--- src/rtl/ws2812_serializer.sv ---
// WS2812 single-wire line driver: fetches one GRB word per LED and shifts
// it out MSB-first, prefetching the next LED while the current one is sent.
module ws2812_serializer #(
    parameter int N_LEDS   = 64,
    parameter int W_ADDR   = 6,
    parameter int TBIT_CYC = 125,
    parameter int T0H_CYC  = 40,
    parameter int T1H_CYC  = 80,
    parameter int TRST_CYC = 6000
) (
    input  logic              clk,
    input  logic              rst,
    input  logic              enable,
    output logic [W_ADDR-1:0] leddata_addr,
    output logic              leddata_start,
    input  logic              leddata_done,
    input  logic [23:0]       leddata_color,
    output logic              ctrl,
    output logic              busy,
    output logic              frame_done,
    output logic              underrun
);
    localparam int W_BIT = $clog2(TBIT_CYC);
    localparam int W_RST = $clog2(TRST_CYC);
    localparam int W_IDX = W_ADDR + 1;
    localparam logic [W_BIT-1:0] BIT_LAST = W_BIT'(TBIT_CYC - 1);
    localparam logic [W_RST-1:0] RST_LAST = W_RST'(TRST_CYC - 1);
    localparam logic [W_IDX-1:0] IDX_END  = W_IDX'(N_LEDS);
    localparam logic [W_IDX-1:0] IDX_LAST = W_IDX'(N_LEDS - 1);

    typedef enum logic [2:0] {POR_GAP, IDLE, SEND, WAIT_DATA, LATCH} state_t;
    typedef enum logic [1:0] {F_IDLE, F_REQ, F_REL} fstate_t;

    state_t           state;
    fstate_t          fstate;
    logic [W_RST-1:0] gap_cnt;
    logic [W_BIT-1:0] bit_cnt;
    logic [W_BIT-1:0] bit_cnt_nx;
    logic [4:0]       bit_idx;
    logic [W_IDX-1:0] led_idx;
    logic [W_IDX-1:0] fetch_idx;
    logic [23:0]      shift;
    logic [23:0]      nbuf;
    logic             nbuf_vld;
    logic             fetch_ok;

    function automatic logic [W_BIT-1:0] high_len(input logic b);
        return b ? W_BIT'(T1H_CYC) : W_BIT'(T0H_CYC);
    endfunction

    assign bit_cnt_nx = bit_cnt + W_BIT'(1);
    // Prefetch only inside a frame, one word ahead, never past the last LED
    assign fetch_ok = (state == SEND || state == WAIT_DATA) &&
                      !nbuf_vld && (fetch_idx < IDX_END);

    always_ff @(posedge clk) begin
        if (rst) begin
            state         <= POR_GAP;
            fstate        <= F_IDLE;
            gap_cnt       <= '0;
            bit_cnt       <= '0;
            bit_idx       <= '0;
            led_idx       <= '0;
            fetch_idx     <= '0;
            shift         <= '0;
            nbuf          <= '0;
            nbuf_vld      <= 1'b0;
            ctrl          <= 1'b0;
            busy          <= 1'b0;
            frame_done    <= 1'b0;
            underrun      <= 1'b0;
            leddata_start <= 1'b0;
            leddata_addr  <= '0;
        end else begin
            frame_done <= 1'b0;
            underrun   <= 1'b0;
            unique case (state)
                POR_GAP: begin
                    ctrl <= 1'b0;
                    if (gap_cnt == RST_LAST) begin
                        gap_cnt <= '0;
                        state   <= IDLE;
                    end else begin
                        gap_cnt <= gap_cnt + W_RST'(1);
                    end
                end
                IDLE: begin
                    if (enable) begin
                        busy      <= 1'b1;
                        led_idx   <= '0;
                        fetch_idx <= '0;
                        state     <= WAIT_DATA;
                    end
                end
                WAIT_DATA: begin
                    if (nbuf_vld) begin
                        shift    <= nbuf;
                        nbuf_vld <= 1'b0;
                        bit_cnt  <= '0;
                        bit_idx  <= '0;
                        ctrl     <= high_len(nbuf[23]) != '0;
                        state    <= SEND;
                    end
                end
                SEND: begin
                    if (bit_cnt != BIT_LAST) begin
                        bit_cnt <= bit_cnt_nx;
                        ctrl    <= bit_cnt_nx < high_len(shift[23]);
                    end else begin
                        bit_cnt <= '0;
                        if (bit_idx != 5'd23) begin
                            shift   <= {shift[22:0], 1'b0};
                            bit_idx <= bit_idx + 5'd1;
                            ctrl    <= high_len(shift[22]) != '0;
                        end else begin
                            bit_idx <= '0;
                            led_idx <= led_idx + W_IDX'(1);
                            if (led_idx == IDX_LAST) begin
                                ctrl    <= 1'b0;
                                gap_cnt <= '0;
                                state   <= LATCH;
                            end else if (nbuf_vld) begin
                                shift    <= nbuf;
                                nbuf_vld <= 1'b0;
                                ctrl     <= high_len(nbuf[23]) != '0;
                            end else begin
                                ctrl     <= 1'b0;
                                underrun <= 1'b1;
                                state    <= WAIT_DATA;
                            end
                        end
                    end
                end
                LATCH: begin
                    ctrl <= 1'b0;
                    if (gap_cnt == RST_LAST) begin
                        gap_cnt    <= '0;
                        frame_done <= 1'b1;
                        busy       <= 1'b0;
                        state      <= IDLE;
                    end else begin
                        gap_cnt <= gap_cnt + W_RST'(1);
                    end
                end
                default: state <= POR_GAP;
            endcase

            // Request stays up with a frozen address until done is seen
            unique case (fstate)
                F_IDLE: begin
                    if (fetch_ok) begin
                        leddata_addr  <= fetch_idx[W_ADDR-1:0];
                        leddata_start <= 1'b1;
                        fstate        <= F_REQ;
                    end
                end
                F_REQ: begin
                    if (leddata_done) begin
                        nbuf          <= leddata_color;
                        nbuf_vld      <= 1'b1;
                        leddata_start <= 1'b0;
                        fetch_idx     <= fetch_idx + W_IDX'(1);
                        fstate        <= F_REL;
                    end
                end
                F_REL:   fstate <= F_IDLE;
                default: fstate <= F_IDLE;
            endcase
        end
    end
endmodule

--- config.mk ---
export PLATFORM = ihp-sg13g2
export DESIGN_NAME = ws2812_serializer
export DESIGN_NICKNAME = d
export VERILOG_FILES = /design/src/rtl/ws2812_serializer.sv
export SDC_FILE = /design/constraint.sdc
export NUM_CORES = 1
export LEC_CHECK = 0
export ABC_AREA = 1
export BUFFER_PORTS_ARGS = -buffer_cell sg13g2_buf_2
export CORE_UTILIZATION = 40
export CTS_CLUSTER_SIZE = 4
export DETAILED_ROUTE_END_ITERATION = 7
export GPL_ROUTABILITY_DRIVEN = 0
export PLACE_DENSITY = 0.67
export SYNTH_ARGS = -nofsm -noshare
export SYNTH_HDL_FRONTEND = slang
export SYNTH_SLANG_ARGS = --single-unit
--- constraint.sdc ---
create_clock -name clk -period 2.6 [get_ports clk]
set_input_delay 0.26 -clock clk [delete_from_list [all_inputs] [get_ports clk]]
set_output_delay 0.26 -clock clk [all_outputs]
set_load 0.02 [all_outputs]
--- ihp-sg13g2_excerpts/config.mk ---
# Excerpt of ihp-sg13g2/config.mk
# A value set with ?= is a default, which the design's own settings replace.
export DONT_USE_CELLS += \
sg13g2_lgcp_1 \
sg13g2_sighold \
sg13g2_slgcp_1 \
sg13g2_dfrbp_2
export IO_PLACER_V ?= Metal2
export IO_PLACER_H ?= Metal3
export CORE_MARGIN ?= 17.5
export PLACE_DENSITY ?= 0.65
export MIN_ROUTING_LAYER    ?= Metal2
export MAX_ROUTING_LAYER    ?= Metal5
--- ihp-sg13g2_excerpts/tech.lef ---
# Excerpt of ihp-sg13g2/lef/sg13g2_tech.lef
LAYER Metal2
  TYPE ROUTING ;
  DIRECTION VERTICAL ;
  PITCH 0.48 ;
  WIDTH 0.20 ;
END Metal2
LAYER Metal3
  TYPE ROUTING ;
  DIRECTION HORIZONTAL ;
  PITCH 0.42 ;
  WIDTH 0.20 ;
END Metal3
LAYER Metal4
  TYPE ROUTING ;
  DIRECTION VERTICAL ;
  PITCH 0.48 ;
  WIDTH 0.20 ;
END Metal4
LAYER Metal5
  TYPE ROUTING ;
  DIRECTION HORIZONTAL ;
  PITCH 0.42 ;
  WIDTH 0.20 ;
END Metal5
# Excerpt of ihp-sg13g2/lef/sg13g2_stdcell.lef
SITE CoreSite
  CLASS CORE ;
  SIZE 0.48 BY 3.78 ;
END CoreSite
--- ihp-sg13g2_excerpts/setRC.tcl ---
# Excerpt of ihp-sg13g2/setRC.tcl
# kohm/um and pF/um, for estimates until the routed wires are extracted.
set_layer_rc -layer Metal2 -resistance 2.53519E-03 -capacitance 1.69121E-04
set_layer_rc -layer Metal3 -resistance 1.54329E-03 -capacitance 1.82832E-04
set_layer_rc -layer Metal4 -resistance 6.31424E-04 -capacitance 1.66454E-04
set_layer_rc -layer Metal5 -resistance 6.84051E-04 -capacitance 8.57431E-05
set_wire_rc -signal -resistance 2.07259E-03 -capacitance 1.73072E-04
set_wire_rc -clock -resistance 2.48603E-03 -capacitance 1.44812E-04
--- ihp-sg13g2_excerpts/cells.lib ---
/* An excerpt, not the whole library; the values are those that the flow read. Cells: for some kinds
   of gate, the type with the most instances after synthesis (run 1). It also covers part of the
   worst setup path after layout (run 1). Some of that path's arcs have their delay table, with only
   the index points near the path's slews and loads. Everything else is left out. */
/* ihp-sg13g2/lib/sg13g2_stdcell_typ_1p20V_25C.lib */
library (sg13g2_stdcell_typ_1p20V_25C) {
  delay_model : table_lookup;
  capacitive_load_unit (1,pf);
  leakage_power_unit : "1pW";
  time_unit : "1ns";
  voltage_unit : "1V";
  input_threshold_pct_fall : 50;
  input_threshold_pct_rise : 50;
  nom_temperature : 25;
  nom_voltage : 1.2;
  output_threshold_pct_fall : 50;
  output_threshold_pct_rise : 50;
  slew_lower_threshold_pct_fall : 20;
  slew_lower_threshold_pct_rise : 20;
  slew_upper_threshold_pct_fall : 80;
  slew_upper_threshold_pct_rise : 80;
  operating_conditions (sg13g2_stdcell_typ_1p20V_25C) {
    process : 1;
    temperature : 25;
    voltage : 1.2;
  }
  lu_table_template (TIMING_DELAY_7x7ds1) {
    variable_1 : input_net_transition;
    variable_2 : total_output_net_capacitance;
  }
  cell (sg13g2_buf_1) {
    area : 7.2576;
    pin (X) {
      direction : "output";
      function : "A";
      max_capacitance : 0.3;
      timing () {
        related_pin : "A";
        timing_sense : positive_unate;
        timing_type : combinational;
        cell_fall (TIMING_DELAY_7x7ds1) {
          index_1 ("0.0966, 0.174, 0.3294");
          index_2 ("0.0234, 0.039, 0.0648");
          values ( \
            "0.142136, 0.177085, 0.234525", \
            "0.163464, 0.198522, 0.256115", \
            "0.194589, 0.229552, 0.287209" \
          );
        }
      }
    }
    pin (A) {
      direction : "input";
      capacitance : 0.00226339;
    }
  }
  cell (sg13g2_dfrbpq_1) {
    area : 48.9888;
    cell_leakage_power : 510.516;
    pin (Q) {
      direction : "output";
      function : "IQ";
      max_capacitance : 0.3;
      timing () {
        related_pin : "CLK";
        timing_sense : non_unate;
        timing_type : rising_edge;
        cell_fall (TIMING_DELAY_7x7ds1) {
          index_1 ("0.0186, 0.0966");
          index_2 ("0.001, 0.0234");
          values ( \
            "0.154285, 0.209118", \
            "0.191894, 0.246853" \
          );
        }
      }
    }
    pin (CLK) {
      direction : "input";
      capacitance : 0.00276968;
    }
    pin (D) {
      direction : "input";
      capacitance : 0.00141962;
    }
    pin (RESET_B) {
      direction : "input";
      capacitance : 0.00508666;
    }
    ff (IQ,IQN) {
      clear : "RESET_B'";
      clocked_on : "CLK";
      next_state : "D";
    }
  }
  cell (sg13g2_inv_1) {
    area : 5.4432;
    cell_leakage_power : 63.0032;
    pin (Y) {
      direction : "output";
      function : "!(A)";
      max_capacitance : 0.3;
      timing () {
        related_pin : "A";
        timing_sense : negative_unate;
        timing_type : combinational;
        cell_rise (TIMING_DELAY_7x7ds1) {
          index_1 ("0.0186, 0.0966");
          index_2 ("0.001, 0.0234");
          values ( \
            "0.0205647, 0.0848969", \
            "0.0398334, 0.127379" \
          );
        }
      }
    }
    pin (A) {
      direction : "input";
      capacitance : 0.00286745;
    }
  }
  cell (sg13g2_nand2_1) {
    area : 7.2576;
    cell_leakage_power : 81.2456;
    pin (Y) {
      direction : "output";
      function : "!(A*B)";
      max_capacitance : 0.3;
      timing () {
        related_pin : "A";
        timing_sense : negative_unate;
        timing_type : combinational;
        cell_rise (TIMING_DELAY_7x7ds1) {
          index_1 ("0.174, 0.3294, 0.6408");
          index_2 ("0.001, 0.0234, 0.039");
          values ( \
            "0.0541793, 0.163308, 0.213434", \
            "0.0673349, 0.215685, 0.278617", \
            "0.0822709, 0.29173, 0.37664" \
          );
        }
      }
    }
    pin (A) {
      direction : "input";
      capacitance : 0.00288593;
    }
    pin (B) {
      direction : "input";
      capacitance : 0.00297812;
    }
  }
  cell (sg13g2_nand2_2) {
    area : 10.8864;
    pin (Y) {
      direction : "output";
      function : "!(A*B)";
      max_capacitance : 0.6;
      timing () {
        related_pin : "A";
        timing_sense : negative_unate;
        timing_type : combinational;
        cell_rise (TIMING_DELAY_7x7ds1) {
          index_1 ("0.0966, 0.174");
          index_2 ("0.001, 0.0468");
          values ( \
            "0.0389719, 0.129352", \
            "0.0479238, 0.162963" \
          );
        }
      }
    }
    pin (A) {
      direction : "input";
      capacitance : 0.00559162;
    }
    pin (B) {
      direction : "input";
      capacitance : 0.00571313;
    }
  }
  cell (sg13g2_nor2_1) {
    area : 7.2576;
    pin (Y) {
      direction : "output";
      function : "!(A+B)";
      max_capacitance : 0.3;
      timing () {
        related_pin : "B";
        timing_sense : negative_unate;
        timing_type : combinational;
        cell_rise (TIMING_DELAY_7x7ds1) {
          index_1 ("0.0966, 0.174");
          index_2 ("0.0234, 0.039");
          values ( \
            "0.203188, 0.293381", \
            "0.236449, 0.327929" \
          );
        }
      }
    }
    pin (A) {
      direction : "input";
      capacitance : 0.00304068;
    }
    pin (B) {
      direction : "input";
      capacitance : 0.00291906;
    }
  }
}
* Use of the excerpt's cells after synthesis (run 1) *
instances and area
  cell                           number  area of all instances (um^2)
  nand2_1                        183     1,328.1
  dfrbpq_1                       104     5,094.8
  inv_1                          99      538.9
  nor2_1                         50      362.9
  nand2_2                        37      402.8
  buf_1                          19      137.9
  types not in the excerpt (24)  273     2,821.2
  all cells                      765     10,686.6

* Worst setup path after layout (run 1), arc by arc *
With extracted wires. A load is pins plus wire; the timer also models wire resistance, so a delay can differ from the table's value at that load.

start of the path
  kind = register to register
  launch clock arrival = 0.2956 ns

arcs
  cell      timing arc  transitions  input wire delay (ns)  input transition (ns)  load (pF)  cell delay (ns)  output arrival (ns)
  dfrbpq_1  CLK->Q      rise->fall   0.0000                 0.0290                 0.0151     0.1938           0.4893
  inv_1     A->Y        fall->rise   0.0001                 0.0543                 0.0126     0.0682           0.5576
  nand2_1   A->Y        rise->fall   0.0001                 0.0634                 0.0159     0.1125           0.6702
  nor2_1    B->Y        fall->rise   0.0002                 0.1047                 0.0333     0.2640           0.9344
  nand2_1   B->Y        rise->fall   0.0004                 0.2854                 0.0310     0.2689           1.2037
  nand2_1   A->Y        fall->rise   0.0004                 0.2104                 0.0042     0.0743           1.2784
  nand3_1   C->Y        rise->fall   0.0000                 0.0602                 0.0339     0.2716           1.5500
  buf_1     A->X        fall->fall   0.0006                 0.2964                 0.0326     0.2083           1.7590
  buf_1     A->X        fall->fall   0.0005                 0.1089                 0.0475     0.1990           1.9585
  nand2_2   A->Y        fall->rise   0.0006                 0.1516                 0.0086     0.0632           2.0223
  nand2_2   A->Y        rise->fall   0.0001                 0.0501                 0.0072     0.0509           2.0733
  nor2_2    B->Y        fall->rise   0.0000                 0.0530                 0.0021     0.0438           2.1172

end of the path
  arrival time = 2.1172 ns
  data required time = 2.7788 ns
  path slack = 0.6616 ns

==> results of run 1 <==
-- registers in the layout, indices dropped and copies added (netlist names), 2 cells and up --
name,flops
led_idx,7
state,3
bit_cnt,7
leddata_addr,6
fetch_idx,7
shift,24
gap_cnt,13
bit_idx,5
fstate,2
nbuf,24
-- kinds of logic (layout without fill, tap and decap cells) --
group,after synthesis,count (layout),share of synthesized area [%]
xor gates and xnor gates,8,8,1.087
and+or+nand+nor,389,389,30.42
buffers and inverters,139,214,10.09
AOI/OAI and AO/OA,124,124,10.66
DFF,104,104,47.67
other,1,104,0.06791
-- metal layers --
metal	global-route usage, %	vias up	wire, um	part of all wire [%]
Metal5	0	-	0	0
Metal3	9.429	72	7220	43
Metal2	15.23	2061	9417	56
Metal1	-	2728	-	-
Metal4	0	0	302	1.8
-- worst max-delay path, delay by kind of cell (launching register included) --
kind,cells,cell delay [ns]
and+or+nand+nor,8,1.13
buffers and inverters,3,0.48
DFF,1,0.19
-- stage by stage --
| step | instance area (um2) | setup WS [ns] | power, uW | util, % |
|---|---|---|---|---|
| after detailed placement | 11620 | 0.6842 | 3497 | 44.99 |
| final | 12420 | 0.6616 | 4873 | 48.06 |
| after CTS | 12420 | 0.6592 | 4909 | 48.06 |
| after floorplan | 11430 | 1.331 | 3300 | - |
| after global routing | 12420 | 0.4186 | 5121 | 48.06 |
| after global placement | 11620 | 0.7824 | 3486 | 44.99 |
-- synth_stat cells (all sizes together) (7+ instances only) --
cell    number
nand2      220
dfrbpq     104
inv        103
nor2        75
a21oi       72
o21ai       46
buf         36
nor3        31
nor2b       29
nand3       16
nand4        7
xnor2        7
-- where the power goes --
part | internal, uW | switching [uW]
clock | 930 | 466
sequential | 2400 | 54.4
combinational | 358 | 667
-- worst min-delay path by stage --
stage | cells after the start | startpoint | slack [ns] | endpoint
2_1_floorplan | 2 | led_idx[2] | 0.26 | led_idx[2]
3_3_place_gp | 2 | nbuf[0] | 0.28 | nbuf[0]
3_5_place_dp | 2 | nbuf[1] | 0.28 | nbuf[1]
4_1_cts | 2 | rst | 0.10 | leddata_start
5_1_grt | 2 | rst | 0.1 | leddata_start
6_report | 2 | rst | 0.12 | leddata_start
-- layout make-up --
type / instances / area share [%]
sequential: 104 / 41.03
multi-input combinational: 521 / 36.30
tie: 104 / 6.079
clock buffer: 17 / 6.035
timing repair buffer: 86 / 5.597
inverter: 103 / 4.603
clock inverter: 8 / 0.3507
==> flow_summary.json, run 1 <==
{
  "endpoint_kind": "flip-flop",
  "arrival_ns": 2.12,
  "startpoint_type": "flip-flop",
  "slew_headroom_pct": 88.18,
  "fmax_mhz": 515.9,
  "drtIter0Drc": 164,
  "viasPerCell": 5.155,
  "ys_seq_area_share_pct": 47.67,
  "synth_area_mm2": 0.01069,
  "synth_area_per_cell_um2": 13.97,
  "grt_pass1_wl_mm": 28.30,
  "cts_hold_buf": 0,
  "finalNonFillerCells": 943,
  "mostFrequentLayoutCells": "nand2_1, inv_1, dfrbpq_1, tiehi, a21oi_1",
  "timing.final.hold_violations": 0,
  "drc": 0,
  "r2r_slack_ns": 0.66,
  "grt_start_max_net_pins": 17,
  "rr_startpoint": "state[2]",
  "crit_end": "shift[12]",
  "drtAntennaViolNets": 0,
  "max_stage_delay_ns": 0.27,
  "antenna_found_initial": 0,
  "diodes": 0,
  "tightest_slew_ns": 0.2964,
  "cp.required_ns": 2.78,
  "vias": 4861,
  "portBuffers": 38,
  "tap-cell-count": 0,
  "numClockSinks": 104,
  "area_growth_pct": 16.18,
  "ctsHtreeMaxLevel": 4,
  "status": "finished with violations",
  "timing.hold.ws_ns": 0.1166,
  "cts_setup_buffers": 0,
  "rsz0062_at_grt": "no",
  "drtPass1Iterations": 4,
  "die_x_um": 198.5,
  "hpwl_mm": 13.29,
  "startpoint": "state[2]",
  "power_density_mw_per_mm2": 392.5,
  "ys_warn_count": 1,
  "gr-total-overflow": 0,
  "fin_setup_tns_ns": 0,
  "io-pin-count": 39,
  "final_common_cell": "nand2_1",
  "cts_buffers": 17,
  "crit_chain": "inv_1 > nand2_1 > nor2_1 > nand2_1 > nand2_1 > nand3_1 > buf_1 > buf_1 > nand2_2 > nand2_2 > nor2_2",
  "yosys.cell_types.count": 30,
  "violations": "max-fanout violations",
  "r2r_cells": 11,
  "clk_latency_ns": 0.30,
  "grt.total_usage_pct": 6.015,
  "drive_gt1_share_pct": 13.15,
  "slew_viol_final": 0,
  "start_util_pct": 41.37,
  "cts_tree": "done",
  "path_clk_slew_ns": 0.03,
  "num_rows": 42,
  "hold_class": "in2reg",
  "post_cts_resized": 0,
  "die_h_um": 198.5,
  "skew_ns": 0.003645,
  "synthCells": 765,
  "ir_drop_mv": 12.56,
  "finalSetupViolations": 0,
  "n_fill_cell": 1591,
  "drv_fanout": 1,
  "cap_viol_max_count": 0,
  "cpMostUsedCell": "nand2_1",
  "worstSetupPathType": "reg2reg",
  "synth_top_area_share_pct": 47.67,
  "dp_cells": 918,
  "leakage_uw": 0.8841,
  "cts-root-buf": "buf_8",
  "synth_ff_type": "dfrbpq_1",
  "grt_pass1_vias": 4934,
  "regArea_mm2": 0.005095,
  "crit_slowest_cell": "nand2_1",
  "final_nets": 965,
  "multiInputGateArea_mm2": 0.004507,
  "r2r-end": "shift[12]",
  "synth_top_cell_by_area": "dfrbpq_1",
  "avgRoutedWirePerCell_um": 17.97,
  "die-area_mm2": 0.03938,
  "min_period_over_period_pct": 74.55,
  "yosys-top-cells-area": "dfrbpq_1, nand2_1, a21oi_1",
  "synth_seq_cells": 104,
  "wl_mm": 16.94,
  "clock_tree.buffer_depth": 2,
  "core_region_area_mm2": 0.02583,
  "period_minus_slack_ns": 1.938,
  "crit_fanout": 8
}
Note: power is estimated with default switching activity, not from simulation.
==> inputs of run 2 (changes only) <==
- PLACE_DENSITY: 0.67 -> 0.69
- clock period: 2.6 -> 1.7 ns (I/O delays scaled with it)
==> flow_summary.json, run 2 (synthesis gave the netlist of run 1 again) <==
{
  "endpoint_kind": "flip-flop",
  "grt_pass1_wl_mm": 27.91,
  "timing.final.hold_violations": 0,
  "hold_class": "in2reg",
  "cp.required_ns": 1.87,
  "io-pin-count": 39,
  "area_growth_pct": 17.23,
  "drtPass1Iterations": 4,
  "drive_gt1_share_pct": 14.03,
  "start_util_pct": 41.37,
  "startpoint": "state[2]",
  "clk_latency_ns": 0.30,
  "slew_headroom_pct": 90.77,
  "crit_chain": "inv_1 > nand2_1 > nor2_2 > buf_2 > nand4_1 > nand2_1 > nand2_2 > buf_1 > nor2b_1 > nor2b_1 > nor3_1",
  "cts-root-buf": "buf_8",
  "cts_buffers": 17,
  "violations": "max-fanout violations",
  "skew_ns": 0.006651,
  "mostFrequentLayoutCells": "nand2_1, inv_1, dfrbpq_1, tiehi, a21oi_1",
  "tightest_slew_ns": 0.2315,
  "ctsHtreeMaxLevel": 4,
  "startpoint_type": "flip-flop",
  "core_region_area_mm2": 0.02583,
  "dpl_cell_area_mm2": 0.01171,
  "cap_viol_max_count": 0,
  "rr_startpoint": "state[2]",
  "drc": 0,
  "portBuffers": 38,
  "ir_drop_mv": 6.851,
  "path_buf_inv": 3,
  "power_density_mw_per_mm2": 597.2,
  "num_rows": 42,
  "leakage_uw": 0.8850,
  "fmax_mhz": 657.9,
  "crit_fanout": 6,
  "cp.depth": 11,
  "die_h_um": 198.5,
  "grt.total_usage_pct": 5.916,
  "final_nets": 977,
  "crit_end": "gap_cnt[12]",
  "min_period_over_period_pct": 89.41,
  "max_stage_delay_ns": 0.19,
  "crit_slowest_cell": "dfrbpq_1",
  "drv_fanout": 1,
  "vias": 4847,
  "diodes": 0,
  "clock_tree.buffer_depth": 2,
  "drtIter0Drc": 192,
  "worstSetupPathType": "reg2reg",
  "cts_tree": "done",
  "r2r_cells": 11,
  "gr-total-overflow": 0,
  "drtAntennaViolNets": 0,
  "cts_hold_buf": 0,
  "hpwl_mm": 12.85,
  "grt_pass1_vias": 4963,
  "arrival_ns": 1.69,
  "finalSetupViolations": 0,
  "viasPerCell": 5.075,
  "largest_registers": "nbuf (24), shift (24), gap_cnt (13)",
  "avgRoutedWirePerCell_um": 17.20,
  "antenna_found_initial": 0,
  "path_clk_slew_ns": 0.03,
  "rsz0062_at_grt": "no",
  "r2r_slack_ns": 0.18,
  "die_x_um": 198.5,
  "numClockSinks": 104,
  "wl_mm": 16.43,
  "status": "finished with violations",
  "period_minus_slack_ns": 1.520,
  "r2r-end": "gap_cnt[12]",
  "final_common_cell": "nand2_1",
  "fin_setup_tns_ns": 0,
  "n_fill_cell": 1566,
  "die-area_mm2": 0.03938,
  "crit_family": "simple AND/OR/NAND/NOR gates",
  "stdcell_area_mm2": 0.01253,
  "tap-cell-count": 0,
  "grt_start_max_net_pins": 17,
  "slew_viol_final": 0
}
run 2: worst min-delay path by stage:
stage,startpoint,endpoint,slack (ns),cells past startpoint
CTS,rst,led_idx[1],0.03,2
finish,rst,led_idx[2],0.05,2
floorplan,led_idx[2],led_idx[2],0.26,2
global placement,nbuf[0],nbuf[0],0.28,2
global route,rst,led_idx[2],0.04,2
detailed placement,nbuf[22],nbuf[22],0.28,2
run 2: cell type report:
type	count	area [um2]	share of cell area, %
flip-flops and latches	104	5095	40.67
multi-input cells	521	4511	36.00
repair buffers	98	803.8	6.416
tie cells	104	754.8	6.025
clock buffers	17	749.3	5.981
inverters	103	571.5	4.562
clock inverters	8	43.55	0.3476
run 2: what timing repair did:
action	CTS	global route
setup endpoints to repair	0	30
setup buffers	0	3
resized for setup	0	3
run 2: per-stage QoR:
stage	utilization, %	cells	worst slack (ns)	power (uW)	hold slack [ns]
final	48.50	955	0.1801	7482	0.04586
after global routing	48.50	955	0.03015	7858	0.03560
after CTS	48.38	952	0.05461	7540	0.03004
after detailed placement	45.32	927	0.06457	5372	0.2787
after global placement	45.32	927	0.1586	5357	0.2766
after floorplan	-	868	0.4313	5047	0.2645
run 2: power breakdown:
group | internal (uW) | total (uW) | switching [uW]
registers | 3670 | 3750 | 84.9
clock network | 1420 | 2140 | 717
logic | 581 | 1590 | 1010
run 2: worst reg2reg max path, delay by kind of cell (launching register included):
family,cells,stage delay (ns)
simple gates,8,0.85
buf+inv,3,0.36
flops,1,0.19
run 2: metal layers:
metal	global-route usage [%]	wire [um]	vias to the layer above
Metal5	0	0	-
Metal4	0.1912	322	0
Metal3	9.535	7062	59
Metal2	14.45	9044	2043
Metal1	-	-	2745
==> inputs of run 3 (changes only) <==
- ABC_AREA: 1 -> 0
- CORE_UTILIZATION: 40 -> 30
- PLACE_DENSITY: 0.69 -> 0.56
==> flow_summary.json, run 3 <==
{
  "vias": 4958,
  "worstSetupPathType": "reg2reg",
  "cp.required_ns": 1.88,
  "drtPass1Iterations": 4,
  "drtIter0Drc": 184,
  "violations": "max-fanout violations",
  "wl_mm": 18.83,
  "synth_ff_type": "dfrbpq_1",
  "power_density_mw_per_mm2": 439.5,
  "status": "finished with violations",
  "fin_setup_tns_ns": 0,
  "drive_gt1_share_pct": 7.771,
  "hold_class": "in2reg",
  "grt_pass1_vias": 5284,
  "die-area_mm2": 0.05047,
  "drv_fanout": 1,
  "min_period_over_period_pct": 89.56,
  "drc": 0,
  "viasPerCell": 5.666,
  "cts_hold_buf": 0,
  "slew_headroom_pct": 82.84,
  "ys_seq_area_share_pct": 47.21,
  "synth_top_area_share_pct": 47.21,
  "ctsHtreeMaxLevel": 4,
  "numClockSinks": 104,
  "fin_ws_ns": 0.1775,
  "cts-root-buf": "buf_8",
  "mostFrequentLayoutCells": "dfrbpq_1, tiehi, a21oi_1",
  "hold_depth": 3,
  "n_fill_cell": 2318,
  "largest_registers": "nbuf (24), shift (24), gap_cnt (13)",
  "yosys.cell_types.count": 34,
  "wl_metal3_mm": 8.871,
  "drt-metal2-wl_mm": 9.686,
  "leakage_uw": 1.436,
  "synth_seq_cells": 104,
  "synth_area_mm2": 0.01079,
  "grt_pass1_wl_mm": 31.72,
  "clock_tree.buffer_depth": 2,
  "rr_startpoint": "bit_cnt[5]",
  "cts_tree": "done",
  "die_x_um": 224.7,
  "worstHoldStart": "leddata_color[11]",
  "rsz0062_at_grt": "no",
  "grt_start_max_net_pins": 17,
  "start_util_pct": 30.81,
  "yosys-top-cells-area": "dfrbpq_1, a21oi_1, mux2_1",
  "startpoint": "bit_cnt[5]",
  "num_rows": 49,
  "skew_ns": 0.005780,
  "core_region_area_mm2": 0.03503,
  "cap_viol_max_count": 0,
  "diodes": 0,
  "crit_fanout": 8,
  "cts_buffers": 17,
  "die_h_um": 224.7,
  "synthCells": 688,
  "final_nets": 897,
  "finalSetupViolations": 0,
  "fmax_mhz": 656.8,
  "area_growth_pct": 17.60,
  "timing.final.hold_violations": 0,
  "avgRoutedWirePerCell_um": 21.52,
  "dp_slack_ns": 0.1603,
  "period_minus_slack_ns": 1.523,
  "gr-total-overflow": 0,
  "cts_setup_buffers": 0,
  "drtAntennaViolNets": 0,
  "grt.total_usage_pct": 5.255,
  "synth_top_cell_by_area": "dfrbpq_1",
  "metal4WireLength_um": 254,
  "antenna_found_initial": 0,
  "synth_most_common_cell": "dfrbpq_1",
  "clk_latency_ns": 0.30,
  "r2r_cells": 7,
  "synth_area_per_cell_um2": 15.69,
  "startpoint_type": "flip-flop",
  "io-pin-count": 39,
  "ir_drop_mv": 5.384,
  "endpoint_kind": "flip-flop",
  "hpwl_mm": 14.31,
  "tap-cell-count": 0,
  "ys_warn_count": 1,
  "slew_viol_final": 0,
  "portBuffers": 38,
  "path_clk_slew_ns": 0.03,
  "synthTopCellsByCount": "dfrbpq_1, a21oi_1, nand2_1",
  "tightest_slew_ns": 0.4302,
  "arrival_ns": 1.71
}
==> run 3: cells by family after synthesis <==
family	count (synthesis)	synth area share (%)
xor+xnor	1	0.1345
flops	104	47.21
other cells	1	0.06725
simple gates	291	24.46
mux	37	6.221
buf+inv	91	7.700
compound gates	163	14.21
==> run 3: final cells by class <==
type / instances / area (um2) / area share (%)
sequential: 104 / 5095 / 40.14
clock buffer: 17 / 749.3 / 5.904
multi-input combinational: 492 / 4861 / 38.30
tie: 104 / 754.8 / 5.947
timing repair buffer: 128 / 1069 / 8.420
inverter: 22 / 119.8 / 0.9435
clock inverter: 8 / 43.55 / 0.3431
==> run 3: final timing paths <==
path / to / slack, ns
worst max-delay path: shift[17] / 0.18
worst min-delay path: nbuf[11] / 0.03
worst max register to register: shift[17] / 0.18
worst min register to register: nbuf[6] / 0.30
==> run 3: where the power goes <==
part	switching, uW	internal (uW)	total [uW]
clock network	731	1420	2160
registers	3.02	3320	3320
logic	68.9	33.1	102
==> run 3: worst max-delay path, cell delays in order (launching register included) <==
cell and delay [ns]:
dfrbpq_1 0.24, nand3_1 0.15, nor4_1 0.20, buf_1 0.18
o21ai_1 0.12, a21o_2 0.25, buf_1 0.13, mux2_1 0.14
==> run 3: metal layers <==
| layer | global-route usage (%) | share of wire, % | vias up |
|---|---|---|---|
| Metal1 | - | - | 2720 |
| Metal2 | 12.47 | 51 | 2163 |
| Metal3 | 8.900 | 47 | 70 |
| Metal4 | 0 | 1.3 | 5 |
| Metal5 | 0 | 0.090 | - |
==> run 3: repair_timing <==
action	4_1_cts	5_1_grt
resized for setup	0	1
hold endpoints to repair	0	0
endpoints found under the setup margin	0	9
==> run 3: through the flow <==
step | area (um2) | cells | util [%] | hold WS [ns] | total power [uW]
2_1_floorplan | 11540 | 791 | - | 0.2741 | 3409
3_3_place_gp | 11900 | 850 | 33.96 | 0.2861 | 3451
3_5_place_dp | 11900 | 850 | 33.96 | 0.2919 | 3452
4_1_cts | 12690 | 875 | 36.23 | 0.005275 | 5635
5_1_grt | 12690 | 875 | 36.23 | 0.007332 | 5745
6_report | 12690 | 875 | 36.23 | 0.03472 | 5577
